[src/rtl/serial_adder_pkg.sv]
// Shared types and constants for the bit-serial adder.
// Provides the FSM state encoding and the counter-width helper.
package serial_adder_pkg;

  typedef enum logic [1:0] {
    IDLE = 2'd0,
    RUN  = 2'd1,
    DONE = 2'd2
  } state_t;

  // Counter must reach WIDTH, so it needs clog2(WIDTH+1) bits.
  function automatic int cnt_w(input int w);
    return $clog2(w + 1);
  endfunction

  localparam int DEF_WIDTH = 8;
  localparam int DEF_CNT_W = cnt_w(DEF_WIDTH);

endpackage

[src/rtl/full_adder.sv]
// Single-bit full-adder cell.
// Ports: a, b, ci in; s (sum), co (carry) out.
module full_adder (
  input  logic a,
  input  logic b,
  input  logic ci,
  output logic s,
  output logic co
);

  assign s  = a ^ b ^ ci;
  assign co = (a & b) | (ci & (a ^ b));

endmodule

[src/rtl/serial_adder.sv]
// Bit-serial adder: one full-adder step per RUN cycle, LSB first.
// Ports: clk, rst_n, start, A, B, Cin in; busy, done, Sum, Cout out.
// Optional Ovf (signed overflow) output with SERIAL_ADDER_OVF_EN.
module serial_adder
  import serial_adder_pkg::*;
#(
  parameter int WIDTH = 8
) (
  input  logic             clk,
  input  logic             rst_n,
  input  logic             start,
  input  logic [WIDTH-1:0] A,
  input  logic [WIDTH-1:0] B,
  input  logic             Cin,
  output logic             busy,
  output logic             done,
  output logic [WIDTH-1:0] Sum,
  output logic             Cout
`ifdef SERIAL_ADDER_OVF_EN
  ,
  output logic             Ovf
`endif
);

  localparam int CW = cnt_w(WIDTH);
  localparam logic [CW-1:0] LAST = CW'(WIDTH - 1);

  state_t state, nxt;

  logic [WIDTH-1:0] a_sr;
  logic [WIDTH-1:0] b_sr;
  logic [WIDTH-1:0] sum_r;
  logic [CW-1:0]    cnt;
  logic             cy;
  logic             cout_r;
  logic             fa_s;
  logic             fa_co;
  logic             ld;
  logic             last;

  full_adder u_fa (
    .a  (a_sr[0]),
    .b  (b_sr[0]),
    .ci (cy),
    .s  (fa_s),
    .co (fa_co)
  );

  assign last = (cnt == LAST);

  always_comb begin
    nxt  = state;
    busy = 1'b0;
    done = 1'b0;
    ld   = 1'b0;
    unique case (state)
      IDLE: begin
        if (start) begin
          ld  = 1'b1;
          nxt = RUN;
        end
      end
      RUN: begin
        busy = 1'b1;
        if (last) nxt = DONE;
      end
      DONE: begin
        done = 1'b1;
        if (start) begin
          ld  = 1'b1;
          nxt = RUN;
        end else begin
          nxt = IDLE;
        end
      end
      default: nxt = IDLE;
    endcase
  end

  always_ff @(posedge clk or negedge rst_n) begin
    if (!rst_n) state <= IDLE;
    else        state <= nxt;
  end

  always_ff @(posedge clk or negedge rst_n) begin
    if (!rst_n) begin
      a_sr   <= '0;
      b_sr   <= '0;
      sum_r  <= '0;
      cnt    <= '0;
      cy     <= 1'b0;
      cout_r <= 1'b0;
    end else if (ld) begin
      a_sr <= A;
      b_sr <= B;
      cy   <= Cin;
      cnt  <= '0;
    end else if (state == RUN) begin
      a_sr  <= a_sr >> 1;
      b_sr  <= b_sr >> 1;
      sum_r <= {fa_s, sum_r[WIDTH-1:1]};
      cy    <= fa_co;
      cnt   <= cnt + CW'(1);
      if (last) cout_r <= fa_co;
    end
  end

`ifdef SERIAL_ADDER_OVF_EN
  logic ovf_r;

  // On the MSB step cy holds the carry into the MSB.
  always_ff @(posedge clk or negedge rst_n) begin
    if (!rst_n)
      ovf_r <= 1'b0;
    else if (!ld && state == RUN && last)
      ovf_r <= cy ^ fa_co;
  end

  assign Ovf = ovf_r;
`endif

  assign Sum  = sum_r;
  assign Cout = cout_r;

endmodule

[config.mk]
export PLATFORM = ihp-sg13g2
export DESIGN_NAME = serial_adder
export DESIGN_NICKNAME = d
export VERILOG_FILES = /design/src/rtl/serial_adder_pkg.sv /design/src/rtl/full_adder.sv /design/src/rtl/serial_adder.sv
export SDC_FILE = /design/constraint.sdc
export NUM_CORES = 1
export LEC_CHECK = 0
export BUFFER_PORTS_ARGS = -buffer_cell sg13g2_buf_4
export CAP_MARGIN = 10
export CORE_UTILIZATION = 30
export CTS_BUF_LIST = sg13g2_buf_2
export CTS_CLUSTER_SIZE = 5
export DETAILED_ROUTE_END_ITERATION = 8
export PLACE_DENSITY = 0.55
export SETUP_SLACK_MARGIN = 0.4
export SLEW_MARGIN = 20
export SYNTH_ARGS = -nofsm -noshare
export SYNTH_HDL_FRONTEND = slang
export SYNTH_SLANG_ARGS = --single-unit
export TNS_END_PERCENT = 100
[constraint.sdc]
create_clock -name clk -period 1.3 [get_ports clk]
set_input_delay 0.065 -clock clk [delete_from_list [all_inputs] [get_ports clk]]
set_output_delay 0.065 -clock clk [all_outputs]
set_load 0.005 [all_outputs]
==> results of run 1 <==
==> power groups by stage <==
stage	clock network (mW)	logic, mW	registers (mW)
finish	0.348	1.24	2.14
floorplan	0	0.885	2.11
detailed placement	0	1.10	2.16
global route	0.409	1.37	2.18
CTS	0.363	1.15	2.15
global placement	0	1.08	2.15
==> layer usage <==
metal | vias to the layer above | global-route usage
Metal1 | 600 | -
Metal2 | 480 | 0.106
Metal3 | 16 | 0.0653
Metal4 | 0 | 0
Metal5 | - | 0
==> repair_timing <==
item                                    4_1_cts  5_1_grt
endpoints found under the hold margin         2       13
endpoints found under the setup margin       22       23
setup buffers                                 5        8
hold buffers                                  2       12
pin swaps                                     0        1
resized for setup                             6        8
==> cell type report <==
type | count | area share
repair buffers | 71 | 0.254
clock buffers | 9 | 0.0228
inverters | 7 | 0.0122
multi-input cells | 78 | 0.272
flip-flops and latches | 32 | 0.439
==> worst max-delay path, delay by kind of cell, from the launching register on <==
| family | cells | cell delay [ps] |
|---|---|---|
| DFF | 1 | 200 |
| buffers and inverters | 2 | 280 |
| muxes | 1 | 180 |
| and+or+nand+nor | 1 | 120 |
==> logic make-up after synthesis <==
family,synth area share
xor+xnor,0.0214
buf+inv,0.0661
flops,0.577
compound gates,0.0674
mux,0.162
simple gates,0.106
==> cell usage after synthesis, drive strengths merged <==
cell | instances | area (sq um)
nand2 | 8 | 58.1
a221oi | 2 | 29.0
a21o | 1 | 12.7
or2 | 1 | 10.9
and2 | 1 | 9.07
xor2 | 1 | 14.5
nor3 | 6 | 61.7
nand3 | 1 | 9.07
nand3b | 1 | 12.7
dfrbpq | 32 | 1570
or3 | 1 | 14.5
xnor2 | 3 | 43.5
inv | 7 | 39.9
nand2b | 2 | 23.6
buf | 6 | 140
a22oi | 3 | 32.5
a21oi | 4 | 36.3
nor2 | 9 | 65.3
nor2b | 2 | 21.8
o21ai | 8 | 72.6
mux2 | 24 | 441
==> flip-flops by register name, indices dropped and copies added (netlist names) <==
signal / flops
cnt: 4
Cout: 1
a_sr: 8
Sum: 8
state: 2
cy: 1
b_sr: 8
==> worst min path at each step <==
stage | from | to | depth (start not counted)
2_1_floorplan | rst_n | Cout$_DFFE_PN0P_ | 0
3_3_place_gp | B[7] | b_sr[7]$_DFFE_PN0P_ | 3
3_5_place_dp | B[7] | b_sr[7]$_DFFE_PN0P_ | 3
4_1_cts | rst_n | cnt[0]$_DFFE_PN0P_ | 1
5_1_grt | A[3] | a_sr[3]$_DFFE_PN0P_ | 3
6_report | A[3] | a_sr[3]$_DFFE_PN0P_ | 3
==> metrics by stage <==
step	hold WS (ps)	power, mW
after floorplan	161	2.99
after global placement	230	3.23
after detailed placement	235	3.26
after CTS	1.00	3.66
after global routing	0.524	3.96
final	24.4	3.73
==> metrics.cfg, run 1 <==
[place]
post_dp_cell_area_sq_mm=0.00312
port-buffer-count=30
detailed_place_hpwl_mm=3.58
gp_congestion=0.504
pre_cts_ws_ps=311
dp.cells=161

[timing]
fin_skew_ps=8.57
drv_fanout=0
setup_viol=0
drv_slew=0
relSlewSlack=0.915
timing.fmax_ghz=1.11
rsz0062_at_grt=yes
setup_ws_ps=402
setup_tns_ps=0
fin_crit_sh=0.691
layout_min_cycle_time_ps=898
tightestPinTransition_ps=212
hold_violations=0

[pwr]
power_frac_clock=0.093
combPwrFrac=0.333
ir_drop_mv=7.86
switching_share=0.230
p_switching_mw=0.859
p_per_area_mw_per_mm2=1040
pwr-share-seq=0.574
p_int_mw=2.87
cellLeakagePower_nw=334

[status]
status=completed

[flow_run]
max_cap_violations=0

[routing]
top_layer=Metal4
routed-wl-metal3_mm=2.10
wl_metal4_microns=52
vias=1096
wl_metal2_mm=2.61
drc=0
wirelength_mm=4.76
wire_per_inst_microns=24.2
drt-initial-drc-count=52
drtPass1Iterations=4
detail-route-antenna-nets=0
vias_per_cell=5.56

[finish]
nets=219
layout-drive-gt1-share=0.305
fin_util=0.418
fillers=541
seqCellArea_sq_mm=0.00157
final_cells=197
final_common_cell=buf_4
final_area_sq_mm=0.00358
layout_common_cells=buf_4, dfrbpq_1, mux2_1
multiInputGateArea_sq_um=974
area_growth_pct=31.9
diodes=0

[setup_path]
worstRegToRegCells=4
crit_type=reg -> reg
r2r-end=Sum[0]$_DFFE_PN0P_
crit_chain=nand2b_2 > buf_1 > buf_2 > mux2_1
worstPathRequired_ps=1420
cpMaxStageDelayCell=dfrbpq_2
critPathMaxStageDelay_ps=200
worst-r2r-setup-slack_ps=400
endpoint_kind=flip-flop
crit_path_start=state[1]$_DFFE_PN0P_
rr_startpoint=state[1]$_DFFE_PN0P_
cp-start-kind=flip-flop
crit_end=Sum[0]$_DFFE_PN0P_
cp.arrival_ps=1020
path_max_fanout=8

[die]
core-area_sq_mm=0.00858
ios=31
rows=24
dieArea_sq_mm=0.0169
initial_core_util=0.317
nWellTaps=0
die_h_microns=130
die_w_microns=130

[logic_synthesis]
synth-seq-cells=32
syn-instance-count=123
synth_cell_types=29
syn_nets=143
yosysWarningCount=1
syn_area_per_cell_sq_um=22.1
synth-seq-area-share=0.577
syn_area_sq_mm=0.00272

[cts]
cts_num_sinks=32
clk_pin_slew_ps=60
cts_tree=built
htree_levels=3
cts_root_buffer=buf_2
cts_buffers=9
worstSkewPairLatency_ps=240
clk_path_buf_depth=2

[hold_path]
hp-class=in -> reg

[global_route]
grt.overflow.total=0
grt_usage=0.0415
grt_pass1_vias=1159
grt_max_degree=9
antenna_found_initial=0
grt_pass1_wl_mm=7.62

No activity file was read; power rests on OpenSTA's default activity.
==> run 2: changes to the inputs <==
Settings changed: ABC_AREA set to 1, PLACE_DENSITY 0.55 to 0.57.
Clock period 1.3 ns to 0.8 ns, I/O delays scaled along.
==> run 2 against run 1 <==
Against the previous run: the flow now finishes with violations (negative hold slack); final cell count rose by 21%; register-to-register slack lost 400 ps; critical path depth grew 4; fmax is 13% higher; die area fell by 3.5%; sequential cell count is the same; critical endpoint is now b_sr[6]$_DFFE_PN0P_.
==> metrics.cfg, run 2 <==
[timing]
fin_crit_sh=0.995  ; +0.304
drv_slew=0  ; unchanged
fin_skew_ps=3.82  ; -4.76 ps
timing.fmax_ghz=1.26  ; +13%
tightestPinTransition_ps=228  ; +16.1 ps
holdWs_ps=-51.4  ; -75.8 ps
relSlewSlack=0.909  ; -0.00642
setup_viol=0  ; unchanged
drv_fanout=0  ; unchanged
layout_min_cycle_time_ps=796  ; -103 ps
rsz0062_at_grt=yes
hold_violations=7  ; +7
setup_ws_ps=4.19  ; -397 ps

[pwr]
ir_drop_mv=18.7  ; +140%
total_power_mw=7.16  ; +92%
p_per_area_mw_per_mm2=1890  ; +81%
cellLeakagePower_nw=312  ; -6.5%

[cts]
cts_tree=built
cts_buffers=9  ; unchanged
clk_path_buf_depth=2  ; unchanged
cts_root_buffer=buf_2
htree_levels=3  ; unchanged
worstSkewPairLatency_ps=240  ; about the same
clk_pin_slew_ps=50  ; about the same
cts_num_sinks=32  ; unchanged

[hold_path]
hp-class=in -> reg

[finish]
diodes=0  ; unchanged
fillers=519  ; -4.1%
nets=254  ; +16%
final_area_sq_mm=0.00380  ; +6.0%
layout-drive-gt1-share=0.424  ; +0.120
fin_util=0.454  ; +0.0367
final_common_cell=buf_1
area_growth_pct=46.9
layout_common_cells=buf_1, buf_2, o21ai_1

[logic_synthesis]
post-synth-top-count-cell=dfrbpq_1
ys_top_cells_by_area=dfrbpq_1, o21ai_1, nand2_1, a21oi_1, inv_1
yosys.area.top_type=dfrbpq_1
syn-instance-count=156  ; +27%
synth-seq-area-share=0.606  ; +0.0292
syn_nets=176  ; +23%
synth_common_cells=dfrbpq_1, nand2_1, o21ai_1, inv_1, a21oi_1
syn_area_per_cell_sq_um=16.6  ; -25%
synth_cell_types=18  ; -38%
synthFlopType=dfrbpq_1
syn_area_sq_mm=0.00259  ; -4.8%
yosysWarningCount=1  ; unchanged
synth_top_area_frac=0.606  ; +0.0292
synth-seq-cells=32  ; unchanged

[setup_path]
cp.arrival_ps=910  ; -110 ps
crit_type=reg -> reg
path_max_fanout=5  ; -3
endpoint_kind=flip-flop
worstPathRequired_ps=910  ; -510 ps
cp-start-kind=flip-flop

[place]
pre_cts_ws_ps=11.4  ; -299 ps
detailed_place_hpwl_mm=3.56  ; -0.54%
post_dp_cell_area_sq_mm=0.00321  ; +3.0%
gp_congestion=0.471  ; -6.6%
port-buffer-count=30  ; unchanged

[die]
ios=31  ; unchanged
dieArea_sq_mm=0.0163  ; -3.5%
die_w_microns=128  ; -1.8%
initial_core_util=0.309  ; -0.00738
nWellTaps=0  ; unchanged
rows=24  ; unchanged
core-area_sq_mm=0.00836  ; -2.5%
die_h_microns=128  ; -1.8%

[status]
failed_checks=negative hold slack
status=finished with violations

[global_route]
grt_pass1_vias=1313  ; +13%
antenna_found_initial=0  ; unchanged
grt_max_degree=9  ; unchanged
grt.overflow.total=0  ; unchanged
grt_pass1_wl_mm=7.82  ; +2.7%
grt_usage=0.0450  ; +0.00350

[routing]
drt-initial-drc-count=43  ; -17%
wirelength_mm=5.00  ; +5.1%
drtPass1Iterations=4  ; unchanged
drc=0  ; unchanged
vias=1215  ; +11%
detail-route-antenna-nets=0  ; unchanged
wire_per_inst_microns=21.0  ; -13%
vias_per_cell=5.11  ; -8.2%

[flow_run]
max_cap_violations=0  ; unchanged

## run 2: power breakdown
part / switching [mW] / total (mW) / internal, mW
Combinational: 1.21 / 2.86 / 1.65
Sequential: 0.272 / 3.56 / 3.29
Clock: 0.376 / 0.738 / 0.362
Total: 1.86 / 7.16 / 5.30
## run 2: path summary, 6_finish.rpt
| path | from | end | slack (ps) | cells past startpoint |
|---|---|---|---|---|
| setup / recovery | state[1]$_DFFE_PN0P_ | b_sr[6]$_DFFE_PN0P_ | 4 | 8 |
| hold reg to reg | b_sr[5]$_DFFE_PN0P_ | b_sr[5]$_DFFE_PN0P_ | 300 | 2 |
| max in group asynchronous | rst_n | a_sr[2]$_DFFE_PN0P_ | 500 | 2 |
| min in group asynchronous | rst_n | b_sr[5]$_DFFE_PN0P_ | 10 | 1 |
| hold / removal | B[7] | b_sr[7]$_DFFE_PN0P_ | -50 | 3 |
| setup reg to reg | state[1]$_DFFE_PN0P_ | b_sr[6]$_DFFE_PN0P_ | 4 | 8 |
## run 2: per-stage QoR
step	std cells	TNS, ps
final	238	0
after global routing	238	-643
after CTS	230	0
after detailed placement	199	0
after global placement	199	0
after floorplan	156	0
## run 2: repair_timing
item,4_1_cts,5_1_grt
resized for setup,32,15
endpoints found under the hold margin,11,14
endpoints found under the setup margin,43,43
pin swaps,4,4
setup buffers,16,7
## run 2: area by class of cell
| cell class | count | area [sq um] | area share |
|---|---|---|---|
| flip-flops and latches | 32 | 1590 | 0.419 |
| repair buffers | 73 | 1030 | 0.271 |
| multi-input cells | 94 | 894 | 0.236 |
| inverters | 24 | 147 | 0.0387 |
| clock buffers | 15 | 136 | 0.0358 |
## run 2: cell families (layout without fill, tap and decap cells)
group	Yosys count	count (layout)	synth area share
AND/OR/NAND/NOR	49	49	0.149
AO/OA/AOI/OAI	44	44	0.159
flip-flops	32	32	0.606
buffers and inverters	30	112	0.0786
multiplexers	1	1	0.00702
## run 2: metal layers
layer   wire, microns  track usage
Metal2           2680        0.110
Metal4             61            0
Metal3           2250       0.0742
Metal5              0            0
## run 2: worst max-delay path, cell delays in order (launching register included)
cell	delay, ps
dfrbpq_1	190
inv_2	30
nand2_2	50
buf_2	90
nand2_2	80
inv_2	60
buf_8	90
nand2_2	40
o21ai_1	40
==> run 3: changes to the inputs <==
Settings changed: SETUP_SLACK_MARGIN 0.4 to not set.
==> run 3 against run 2 <==
Against the previous run: the run now ends clean; utilization down 0.91 points; sequential share of layout area up 0.32 points; global-route usage down 0.29 points; via count up 0.58%; critical path type unchanged; critical endpoint is now Sum[4]$_DFFE_PN0P_; largest cell class unchanged; largest power group unchanged.
==> metrics.cfg, run 3 (synthesis gave the netlist of run 2 again) <==
[status]
status=completed

[cts]
cts_buffers=9  ; unchanged
htree_levels=3  ; unchanged
clk_path_buf_depth=2  ; unchanged
cts_tree=built
cts_root_buffer=buf_2
worstSkewPairLatency_ps=240  ; about the same
cts_num_sinks=32  ; unchanged
clk_pin_slew_ps=50  ; about the same

[timing]
setup_ws_ps=9.82  ; +5.64 ps
layout_min_cycle_time_ps=790  ; -5.64 ps
setup_viol=0  ; unchanged
tightestPinTransition_ps=187  ; -41.7 ps
rsz0062_at_grt=yes
timing.fmax_ghz=1.27  ; +0.71%
relSlewSlack=0.926  ; +0.0166
fin_crit_sh=0.988  ; -0.00704
drv_fanout=0  ; unchanged
drv_slew=0  ; unchanged
hold_violations=0  ; -7
fin_skew_ps=4.64  ; +0.828 ps
holdWs_ps=40.7  ; +92.1 ps
setup_tns_ps=0  ; unchanged

[finish]
final_area_sq_mm=0.00372  ; -2.0%
final_common_cell=dfrbpq_1
layout_common_cells=dfrbpq_1, buf_4, nand2_1
diodes=0  ; unchanged
layout-drive-gt1-share=0.275  ; -0.149
area_growth_pct=43.9
nets=258  ; +1.6%

[setup_path]
endpoint_kind=flip-flop
worstRegToRegCells=6  ; -2
cp-start-kind=flip-flop
cp.arrival_ps=910  ; about the same
critPathMaxStageDelay_ps=210  ; +20 ps
cpMostUsedCell=buf_8
crit_type=reg -> reg
crit_chain=nand2_2 > buf_1 > buf_8 > buf_8 > nor2_1 > a21oi_1
path_max_fanout=8  ; +3
cpMaxStageDelayCell=dfrbpq_2
worstPathRequired_ps=920  ; about the same

[die]
die_h_microns=128  ; unchanged
nWellTaps=0  ; unchanged
die_w_microns=128  ; unchanged
dieArea_sq_mm=0.0163  ; unchanged
ios=31  ; unchanged
initial_core_util=0.309  ; unchanged
rows=24  ; unchanged
core-area_sq_mm=0.00836  ; unchanged

[global_route]
grt_pass1_wl_mm=7.21  ; -7.8%
grt_pass1_vias=1258  ; -4.2%
grt_usage=0.0422  ; -0.00286
antenna_found_initial=0  ; unchanged
grt_max_degree=9  ; unchanged
grt.overflow.total=0  ; unchanged

[routing]
routed-wl-metal3_mm=2.22  ; -1.6%
vias=1222  ; +0.58%
drtPass1Iterations=4  ; unchanged
drt-initial-drc-count=78  ; +81%
wl_metal4_microns=39  ; -36%
wire_per_inst_microns=19.9  ; -5.1%
detail-route-antenna-nets=0  ; unchanged
drc=0  ; unchanged
vias_per_cell=5.18  ; +1.4%
wirelength_mm=4.70  ; -5.9%
wl_metal2_mm=2.45  ; -8.8%

[place]
post_dp_cell_area_sq_mm=0.00320  ; -0.45%
port-buffer-count=30  ; unchanged
detailed_place_hpwl_mm=3.48  ; -2.3%
gp_congestion=0.472  ; +0.30%
pre_cts_ws_ps=-19.4  ; -30.8 ps

[hold_path]
hp-class=in -> reg
hold_path_depth=4  ; +1

[flow_run]
max_cap_violations=0  ; unchanged

[pwr]
ir_drop_mv=15.7  ; -16%
cellLeakagePower_nw=318  ; +2.1%
total_power_mw=6.52  ; -9.0%
p_per_area_mw_per_mm2=1750  ; -7.1%

-- run 3: changes by cell type in the layout (fill, tap and decap cells not counted), sizes merged --
cell         before  now
dlygate4sd3       1   14
buf              87   72
-- run 3: report_power, final --
group	switching, mW	internal [mW]
Combinational	1.09	1.39
Clock	0.336	0.220
Sequential	0.242	3.24
Total	1.67	4.85
-- run 3: area by class of cell --
cell class	count	area (sq um)
Timing Repair Buffer	77	1090
Fill cell	508	4640
Multi-Input combinational cell	94	829
Sequential cell	32	1570
Inverter	24	147
Clock buffer	9	81.6
-- run 3: path summary, 6_finish.rpt --
path,startpoint,to,slack (ps)
setup / recovery,state[0]$_DFFE_PN0P_,Sum[4]$_DFFE_PN0P_,10
min in group asynchronous,rst_n,b_sr[7]$_DFFE_PN0P_,380
hold / removal,A[3],a_sr[3]$_DFFE_PN0P_,40
max in group asynchronous,rst_n,Sum[6]$_DFFE_PN0P_,160
hold reg to reg,cnt[1]$_DFFE_PN0P_,cnt[1]$_DFFE_PN0P_,290
setup reg to reg,state[0]$_DFFE_PN0P_,Sum[4]$_DFFE_PN0P_,10
-- run 3: per-stage QoR --
step	std cells	utilization
floorplan	156	-
global placement	203	0.382
detailed placement	203	0.382
CTS	225	0.420
global route	236	0.445
finish	236	0.445
-- run 3: layer usage --
| layer | GRT usage | vias to the layer above | share of wire |
|---|---|---|---|
| Metal3 | 0.0727 | 12 | 0.47 |
| Metal5 | 0 | - | 0 |
| Metal4 | 0 | 0 | 0.0083 |
| Metal2 | 0.0988 | 518 | 0.52 |
| Metal1 | - | 692 | - |
-- run 3: timing repair --
action | in CTS | in global routing
endpoints found under the setup margin | 15 | 25
pin swaps | 0 | 6
hold buffers | 11 | 3
setup buffers | 2 | 9
hold endpoints to repair | 13 | 3
resized for setup | 8 | 15
-- run 3: worst max-delay path: cells and delay by family, from the launching register on --
family / cells / cell delay, ps
buf+inv: 3 / 270
flops: 1 / 210
simple gates: 2 / 150
compound gates: 1 / 40
